File: config.mk
export PLATFORM = asap7
export DESIGN_NAME = strassen_tile_reader
export DESIGN_NICKNAME = d
export VERILOG_FILES = /design/src/rtl/strassen_tile_reader.sv
export SDC_FILE = /design/constraint.sdc
export NUM_CORES = 1
export LEC_CHECK = 0
export BUFFER_PORTS_ARGS = -buffer_cell BUFx2_ASAP7_75t_R
export CORE_UTILIZATION = 53
export CORNER = BC
export CTS_BUF_LIST = BUFx2_ASAP7_75t_R BUFx4_ASAP7_75t_R BUFx8_ASAP7_75t_R
export DETAILED_ROUTE_END_ITERATION = 7
export HOLD_SLACK_MARGIN = 2.0
export PLACE_DENSITY = 0.85
export SETUP_SLACK_MARGIN = 2.0
export SLEW_MARGIN = 15
export SYNTH_ARGS = -nofsm -noshare
export SYNTH_HDL_FRONTEND = slang
export SYNTH_SLANG_ARGS = --single-unit
File: constraint.sdc
# times in ps, capacitances in fF
create_clock -name Clk -period 210 [get_ports Clk]
set_input_delay 42 -clock Clk [delete_from_list [all_inputs] [get_ports Clk]]
set_output_delay 42 -clock Clk [all_outputs]
set_load 0.5 [all_outputs]
File: src/rtl/strassen_tile_reader.sv
`default_nettype none
// ============================================================================
//  Module      : strassen_tile_reader
//  Description : Captures one DIM x DIM tile into an enable-gated register
//                bank and streams its elements out one per beat under a
//                valid/ready handshake.
//  Options     : STRASSEN_TILE_READER_COLMAJOR_EN - defined: column-major
//                beat order; undefined: row-major beat order.
//  Revision    : 1.0 - initial release
// ============================================================================
module strassen_tile_reader #(
   parameter  int WIDTH = 16,
   parameter  int DIM   = 2,
   localparam int ELEMS = DIM * DIM,
   localparam int IDXW  = (ELEMS > 1) ? $clog2(ELEMS) : 1
) (
   input  logic                   Clk,
   input  logic                   Rst,
   input  logic                   Load_valid,
   output logic                   Load_ready,
   input  logic [WIDTH*ELEMS-1:0] Tile_in,
   input  logic                   Abort,
   output logic [WIDTH-1:0]       Out_data,
   output logic                   Out_valid,
   input  logic                   Out_ready,
   output logic [IDXW-1:0]        Out_idx,
   output logic                   Out_last
);

   typedef enum logic [0:0] {
      ST_IDLE   = 1'b0,
      ST_STREAM = 1'b1
   } state_t;

   localparam logic [IDXW-1:0] c_last_beat = IDXW'(ELEMS - 1);

   state_t           r_state;
   state_t           w_state_next;
   logic [IDXW-1:0]  r_n;
   logic [IDXW-1:0]  w_n_next;
   logic [IDXW-1:0]  w_ord;
   logic             w_capture;
   logic [WIDTH-1:0] r_bank [ELEMS];

   // State register
   always_ff @(posedge Clk or posedge Rst) begin
      if (Rst) begin
         r_state <= ST_IDLE;
      end else begin
         r_state <= w_state_next;
      end
   end

   // Beat counter
   always_ff @(posedge Clk or posedge Rst) begin
      if (Rst) begin
         r_n <= '0;
      end else begin
         r_n <= w_n_next;
      end
   end

   // Tile bank: written only on the capture handshake, cleared by reset
   always_ff @(posedge Clk or posedge Rst) begin
      if (Rst) begin
         for (int k = 0; k < ELEMS; k++) begin
            r_bank[k] <= '0;
         end
      end else if (w_capture) begin
         for (int k = 0; k < ELEMS; k++) begin
            r_bank[k] <= Tile_in[k*WIDTH +: WIDTH];
         end
      end
   end

   // Next state, counter update and handshake decode; Abort beats both
   // a pending capture and a pending transfer
   always_comb begin
      w_state_next = r_state;
      w_n_next     = r_n;
      w_capture    = 1'b0;
      Load_ready   = 1'b0;
      Out_valid    = 1'b0;
      case (r_state)
         ST_IDLE: begin
            Load_ready = 1'b1;
            if (!Abort && Load_valid) begin
               w_capture    = 1'b1;
               w_state_next = ST_STREAM;
               w_n_next     = '0;
            end
         end
         ST_STREAM: begin
            Out_valid = 1'b1;
            if (Abort) begin
               w_state_next = ST_IDLE;
               w_n_next     = '0;
            end else if (Out_ready) begin
               if (r_n == c_last_beat) begin
                  w_state_next = ST_IDLE;
                  w_n_next     = '0;
               end else begin
                  w_n_next = r_n + 1'b1;
               end
            end
         end
         default: begin
            w_state_next = ST_IDLE;
            w_n_next     = '0;
         end
      endcase
   end

`ifdef STRASSEN_TILE_READER_COLMAJOR_EN
   // Beat n walks down column n/DIM: row-major index (n mod DIM)*DIM + n/DIM
   always_comb begin
      w_ord = IDXW'((int'(r_n) % DIM) * DIM + int'(r_n) / DIM);
   end
`else
   // Beat n is row-major element n
   always_comb begin
      w_ord = r_n;
   end
`endif

   // Outputs are a pure mux off registered bank and counter
   always_comb begin
      Out_idx  = w_ord;
      Out_data = r_bank[w_ord];
      Out_last = (r_state == ST_STREAM) && (r_n == c_last_beat);
   end

endmodule
`default_nettype wire

==> results of run 1 <==
==> routing by layer <==
layer	GRT usage	part of all wire	routed length [um]	vias up
M2	0.218	0.32	397	2311
M3	0.215	0.52	646	286
M1	-	-	-	1621
M7	0	0	0	-
M6	0	0	0	0
M4	0.0300	0.12	146	51
M5	0.0305	0.034	42	0
==> report_power, final <==
part	switching, uW	internal (uW)
Combinational	394	448
Clock	175	109
Sequential	82.5	543
==> registers in the layout (all words and copies together) (netlist names) <==
register  count
r_bank       64
r_state       1
Out_idx       2
==> stage by stage <==
stage | setup TNS, ps | setup WS, ps | total power [uW]
2_1_floorplan | 0 | 40.9 | 1210
3_3_place_gp | 0 | 24.2 | 1380
6_report | -396 | -25.7 | 1750
4_1_cts | -339 | -22.9 | 1740
3_5_place_dp | 0 | 22.9 | 1390
5_1_grt | -527 | -33.0 | 1810
==> cell usage in the layout, fill, tap and decap left out <==
master and n:
NAND2x1_ASAP7_75t_R 16, INVx3_ASAP7_75t_R 2, BUFx3_ASAP7_75t_R 26, DFFASRHQNx1_ASAP7_75t_R 67, INVx1_ASAP7_75t_R 85, BUFx2_ASAP7_75t_R 84, OR2x2_ASAP7_75t_R 16, OA211x2_ASAP7_75t_R 17
AO31x2_ASAP7_75t_R 1, AO21x1_ASAP7_75t_R 17, OR3x2_ASAP7_75t_R 1, INVx2_ASAP7_75t_R 5, OA31x2_ASAP7_75t_R 2, NOR2x1_ASAP7_75t_R 1, AND4x1_ASAP7_75t_R 64, OR4x1_ASAP7_75t_R 1
BUFx6f_ASAP7_75t_R 8, AOI21x1_ASAP7_75t_R 64, BUFx8_ASAP7_75t_R 2, TIEHIx1_ASAP7_75t_R 67, OA21x2_ASAP7_75t_R 2, OAI21x1_ASAP7_75t_R 16, OR3x1_ASAP7_75t_R 2, INVx5_ASAP7_75t_R 2
==> final cells by class <==
cell class,count,area (sq um),area share
repair buffers,109,8.91,0.130
tie cells,67,2.93,0.0429
clock inverters,5,0.321,0.00470
well taps,76,2.22,0.0325
inverters,89,4.04,0.0591
clock buffers,11,1.01,0.0147
flip-flops and latches,67,25.4,0.372
multi-input cells,220,23.5,0.344
==> worst paths after layout <==
kind	start	to	slack, ps	cells after the start
max	Out_idx[0]	Out_data[6]	-26	6
min	Rst	r_bank[14]	11	2
max reg2reg	r_state	r_bank[4]	34	5
min reg2reg	r_bank[36]	r_bank[36]	39	1
max in group asynchronous	Rst	r_bank[30]	139	3
min in group Clk	Tile_in[29]	r_bank[45]	21	4
==> cell families (layout without fill, tap and decap cells) <==
kind of cell | after synthesis | after routing | share of synthesized area
DFF | 67 | 67 | 0.445
AOI/OAI and AO/OA | 119 | 119 | 0.239
and+or+nand+nor | 101 | 101 | 0.171
buffers and inverters | 128 | 214 | 0.144
other | 1 | 67 | 0.000766
==> timing repair <==
action / in CTS / in global routing
endpoints found under the setup margin: 19 / 18
cloned: 4 / 0
resized for setup: 23 / 4
pin swaps: 6 / 3
setup buffers: 3 / 0
==> metrics.log, run 1 <==
[metrics] number of optimization iterations in the first detailed-route pass: 4
[metrics] worst path buffer plus inverter count: 3
[metrics] Post-DP Area: 65.9 sq um
[metrics] floorplan row count: 38
[metrics] Synth area leaders: DFFASRHQNx1_ASAP7_75t_R 44%, AOI21x1_ASAP7_75t_R 13%, AND4x1_ASAP7_75t_R 11%
[metrics] count of routing violations after the opening detailed-route iteration: 96
[metrics] remaining design rule violation count: 0
[metrics] number of instances in the synthesized netlist: approximately 420
[metrics] number of clock sinks: 67
[metrics] crit path cell chain: BUFx3, BUFx6f, NAND2x1, OA211x2, AO21x1, BUFx3
[metrics] utilization after layout: 0.645
[metrics] delay contributed by the slowest stage of the critical path: 47 ps
[metrics] number of levels the H-tree was split into: 3
[metrics] estimated wirelength of the detail-placed design: 910 um
[metrics] worst path setup slack after routing: -25.7 ps
[metrics] routability cong.: 0.556
[metrics] vertical die dimension: about 12 um
[metrics] measured slew at the worst slew-check pin: roughly 94 ps
[metrics] Pleak: between 0.03 and 0.04 uW
[metrics] Vias: roughly 4,300
[metrics] violated checks: negative setup slack
[metrics] Yosys warnings: 1
[metrics] total core area: approximately 110 sq um
[metrics] final slew viol count: 0
[metrics] most frequent CP cell: BUFx3_ASAP7_75t_R
[metrics] mean instance size in the synthesized netlist: ~0.14 sq um
[metrics] Area Overhead vs Synth: 19.6%
[metrics] count of distinct cell types in the synthesized netlist: 23
[metrics] class of the tightest hold or removal check: input port to asynchronous set/reset pin
[metrics] crit-path leading delay family: buffers and inverters
[metrics] RSZ-0062 raised after global routing: yes
[metrics] Detail Route Antenna Nets: 0
[metrics] sequential area share after synthesis: 0.445
[metrics] Starting Density: 0.540
[metrics] WP data arrival: just under 200 ps
[metrics] PortBufs: ~90
[metrics] crit path capture type: output port
[metrics] achievable clock frequency: about 4200 MHz
[metrics] result of the run: finished with violations
[metrics] cell area after synthesis: 57.1 sq um
[metrics] overall overflow remaining after global route: 0
[metrics] number of storage elements in the synthesis netlist: 67
[metrics] total power density per cell area: 25,700 nW/um^2
[metrics] final hold violations: 0
[metrics] fin area: 68.3 sq um
[metrics] final setup vio count: 18
[metrics] Worst slew margin: 0.705
[metrics] Critical Path Fanout Max: 7
[metrics] Worst-Skew Late Latency: 45 ps
[metrics] top_reg_cell synth: DFFASRHQNx1_ASAP7_75t_R
[metrics] clock buffer count from CTS: 9
[metrics] asr flop ratio synth: 1.00
[metrics] number of primary I/O pins: 90
[metrics] area leader, netlist: DFFASRHQNx1_ASAP7_75t_R
[metrics] post-route insts no fill: about 640
[metrics] TritonCTS clock tree: built
[metrics] IR drop worst, VDD: 0.0110 V
[metrics] Routed wire per std cell: 1.91 um
[metrics] Synth top cells by count: 86 x INVx1_ASAP7_75t_R, 67 x DFFASRHQNx1_ASAP7_75t_R, 64 x AND4x1_ASAP7_75t_R, 64 x AOI21x1_ASAP7_75t_R, 25 x BUFx2_ASAP7_75t_R
[metrics] clock tree skew after final layout: about 3.3 ps
[metrics] library cell contributing the largest single delay on the critical path: DFFASRHQNx1_ASAP7_75t_R
[metrics] WS Path Type: flop to output port
[metrics] Root Buffer Master: BUFx2_ASAP7_75t_R
[metrics] largest net degree at the start of global routing: 66
[metrics] placed cell count: 621
[metrics] shortest clock period the worst path allows after layout: approximately 240 ps
[metrics] die area: between 150 and 200 sq um
[metrics] clock-pin slew of the registers on the worst-case setup and hold paths: ~24 ps
[metrics] via density per instance: between 6 and 7
[metrics] wire length of the first global-routing pass: 1970 um
[metrics] vias in the first global route: slightly above 4,000
[metrics] die width: between 10 and 15 um
[metrics] total global-route track usage: 0.101
[metrics] fraction of post-synthesis cell area in the top cell type by area: 0.445
[metrics] clock tree buffer depth: 2
[metrics] Final nets: 632
[metrics] final period utilization: 1.12
[metrics] hold-fix buffers at CTS: 0
[metrics] data required time at the worst endpoint: roughly 170 ps
[metrics] Max-cap violations: 0
[metrics] worst hold slack across all endpoints: ~11 ps
[metrics] Final Routed Wirelength: 1230 um
[metrics] fraction of layout instances using a drive strength above 1: 0.296
[metrics] most used standard cell by instance count after synthesis: INVx1_ASAP7_75t_R
[metrics] ANT cells: 0
[metrics] fill cell count: 560
[metrics] sort of element at the start of the critical path: flop
(Power assumes the default switching activity.)
==> run 2, diff against run 1 <==
--- a/config.mk
+++ b/config.mk
@@ -11,7 +11,7 @@
 export CTS_BUF_LIST = BUFx2_ASAP7_75t_R BUFx4_ASAP7_75t_R BUFx8_ASAP7_75t_R
 export DETAILED_ROUTE_END_ITERATION = 7
 export HOLD_SLACK_MARGIN = 2.0
-export PLACE_DENSITY = 0.85
+export PLACE_DENSITY_LB_ADDON = 0.08
 export SETUP_SLACK_MARGIN = 2.0
 export SLEW_MARGIN = 15
 export SYNTH_ARGS = -nofsm -noshare
==> run 2 against run 1 <==
Effect of this change: final cell count down 0.31%; core utilization up 0.87 points; clock power up 7.0%; worst setup slack better by 0.94 ps; the run still ends with negative setup slack unresolved; clock skew up 0.57 ps; cell area up 1.3%; global-route usage about the same; first-iteration DRC count up 47%; die area unchanged; count of clock-buffer cells in the layout up 4.
==> metrics.log, run 2 (synthesized netlist as in run 1, its figures left out) <==
[metrics] result of the run: finished with violations
[metrics] violated checks: negative setup slack
[metrics] Root Buffer Master: BUFx2_ASAP7_75t_R
[metrics] M2 Wirelength: 426 um (+7.3%)
[metrics] IR drop worst, VDD: 0.0103 V (-6.3%)
[metrics] ANT cells: 0 (unchanged)
[metrics] WP data arrival: 193 ps (about the same)
[metrics] crit path launch: Out_idx[0]
[metrics] sequential share of power: 0.341 (-0.016)
[metrics] die width: 12.4 um (unchanged)
[metrics] multi-input gate area in the final layout: 23.5 sq um (+0.25%)
[metrics] most frequent standard cell in the layout excluding fill and tap cells: INVx1_ASAP7_75t_R
[metrics] Critical Path Fanout Max: 5 (-2)
[metrics] floorplan row count: 38 (unchanged)
[metrics] fraction of layout instances using a drive strength above 1: 0.295 (-0.000722)
[metrics] Pleak: 0.0341 uW (+4.3%)
[metrics] sequential standard cell area: 25.4 sq um (unchanged)
[metrics] RSZ-0062 raised after global routing: yes
[metrics] Starting Density: 0.540 (unchanged)
[metrics] Worst slew margin: 0.752 (+0.0475)
[metrics] number of levels the H-tree was split into: 3 (unchanged)
[metrics] final setup vio count: 17 (-1)
[metrics] clock tree skew after final layout: 3.89 ps (+0.568 ps)
[metrics] crit path capture: Out_data[3]
[metrics] Vias: 4,333 (+1.5%)
[metrics] final slew viol count: 0 (unchanged)
[metrics] total global-route track usage: 0.101 (+0.000186)
[metrics] worst path setup slack after routing: -24.8 ps (+0.943 ps)
[metrics] routed length on M3: 611 um (-5.4%)
[metrics] routed length on M4: 124 um (-15%)
[metrics] worst reg-to-reg setup slack: 34 ps (about the same)
[metrics] Switching Fraction: 0.358 (-0.0142)
[metrics] TritonCTS clock tree: built
[metrics] Area Overhead vs Synth: 21.2%
[metrics] overall overflow remaining after global route: 0 (unchanged)
[metrics] Final Routed Wirelength: 1210 um (-1.5%)
[metrics] number of optimization iterations in the first detailed-route pass: 3 (-1)
[metrics] Final nets: 630 (-0.32%)
[metrics] number of flip-flops in the largest register: 64 (unchanged)
[metrics] worst reg2reg startpoint: r_state
[metrics] final period utilization: 1.12 (-0.00449)
[metrics] Register-to-Register Path Depth: 5 (unchanged)
[metrics] sort of element at the start of the critical path: flop
[metrics] count of routing violations after the opening detailed-route iteration: 141 (+47%)
[metrics] routability cong.: 0.541 (-2.8%)
[metrics] register containing the most flip-flops in the final layout: r_bank
[metrics] internal power of the cells: 1170 uW (+6.0%)
[metrics] shortest clock period the worst path allows after layout: 235 ps (-0.943 ps)
[metrics] fill cell count: 599 (+7.0%)
[metrics] most used cells in the layout excluding fill and tap cells: 85 x INVx1_ASAP7_75t_R, 84 x BUFx2_ASAP7_75t_R, 67 x DFFASRHQNx1_ASAP7_75t_R, 67 x TIEHIx1_ASAP7_75t_R
[metrics] Pwr Total: 1820 uW (+3.7%)
[metrics] total power density per cell area: 26,200 nW/um^2 (+2.3%)
[metrics] Top Metal Used: M5
[metrics] Max-cap violations: 0 (unchanged)
[metrics] measured slew at the worst slew-check pin: 79.3 ps (-15.2 ps)
[metrics] via density per instance: 6.75 (+1.8%)
[metrics] largest net degree at the start of global routing: 70 (+6.1%)
[metrics] share of power burned in the clock network: 0.168 (+0.006)
[metrics] PortBufs: 89 (unchanged)
[metrics] wire length of the first global-routing pass: 1980 um (+0.25%)
[metrics] clock buffer count from CTS: 9 (unchanged)
[metrics] WS Path Type: flop to output port
[metrics] crit path capture type: output port
[metrics] Detail Route Antenna Nets: 0 (unchanged)
[metrics] clock-pin slew of the registers on the worst-case setup and hold paths: 24 ps (about the same)
[metrics] post-route insts no fill: 642 (-0.31%)
[metrics] Sw Pwr: 650 uW (-0.30%)
[metrics] Crit Reg-Reg Endpoint: r_bank[53]
[metrics] die area: 153 sq um (unchanged)
[metrics] placed cell count: 621 (unchanged)
[metrics] Routed wire per std cell: 1.89 um (-1.2%)
[metrics] remaining design rule violation count: 0 (unchanged)
[metrics] estimated wirelength of the detail-placed design: 848 um (-6.9%)
[metrics] class of the tightest hold or removal check: input port to asynchronous set/reset pin
[metrics] final hold violations: 0 (unchanged)
[metrics] combinational share of power: 0.491 (+0.010)
[metrics] number of clock sinks: 67 (unchanged)
[metrics] number of primary I/O pins: 90 (unchanged)
[metrics] clock tree buffer depth: 2 (unchanged)
[metrics] Worst-Skew Late Latency: 45 ps (about the same)
[metrics] vias in the first global route: 4,148 (+0.51%)
[metrics] vertical die dimension: 12.4 um (unchanged)
[metrics] achievable clock frequency: 4260 MHz (+0.40%)
[metrics] hold-fix buffers at CTS: 0 (unchanged)
[metrics] total core area: 106 sq um (unchanged)
[metrics] data required time at the worst endpoint: 168 ps (about the same)
## run 2: metrics by stage
stage / hold WS (ps) / utilization / setup TNS (ps) / setup slack (ps) / cell area, sq um
global route: 2.26 / 0.654 / -502 / -31.8 / 69.2
global placement: 38.3 / 0.625 / 0 / 23.7 / 66.1
floorplan: 36.9 / - / 0 / 40.9 / 60.0
finish: 3.17 / 0.654 / -370 / -24.8 / 69.2
detailed placement: 38.6 / 0.625 / 0 / 20.5 / 66.1
CTS: 4.88 / 0.647 / -352 / -23.3 / 68.4
## run 2: layout make-up
| class | instances | area share |
|---|---|---|
| clock buffers | 15 | 0.0202 |
| clock inverters | 1 | 0.00105 |
| inverters | 89 | 0.0596 |
| multi-input cells | 220 | 0.340 |
| flip-flops and latches | 67 | 0.367 |
| well taps | 76 | 0.0320 |
| tie cells | 67 | 0.0423 |
| repair buffers | 107 | 0.138 |
## run 2: worst min-delay path by stage
stage | startpoint | to | slack [ps]
after floorplan | r_bank[32] | r_bank[32] | 37
after global placement | r_bank[34] | r_bank[34] | 38
after detailed placement | r_bank[34] | r_bank[34] | 39
after CTS | Rst | r_bank[52] | 5
after global routing | Rst | r_bank[49] | 2
final | Rst | r_bank[52] | 3
## run 2: repair_timing
item,in CTS,in global routing
resized for setup,13,28
gates cloned,3,0
endpoints found under the setup margin,19,18
setup buffers,2,0
pin swaps,0,5
## run 2: power groups by stage
stage | sequential, uW | clock [uW] | combinational, uW
after floorplan | 625 | 0 | 589
after global placement | 633 | 0 | 752
after detailed placement | 635 | 0 | 759
after CTS | 619 | 305 | 818
after global routing | 626 | 322 | 932
final | 620 | 304 | 892
## run 2: per-layer routing
| metal | track usage | up-vias |
|---|---|---|
| M7 | 0 | - |
| M6 | 0 | 0 |
| M5 | 0.0370 | 0 |
| M4 | 0.0263 | 61 |
| M3 | 0.204 | 277 |
| M2 | 0.230 | 2378 |
| M1 | - | 1617 |
## run 2: worst max-delay path, cell delays in order, from the launching register on
cell and delay (ps):
DFFASRHQNx1_ASAP7_75t_R 46, BUFx6f_ASAP7_75t_R 18, BUFx12f_ASAP7_75t_R 15, NAND2x1_ASAP7_75t_R 6
OA211x2_ASAP7_75t_R 29, AO21x1_ASAP7_75t_R 17, BUFx3_ASAP7_75t_R 12
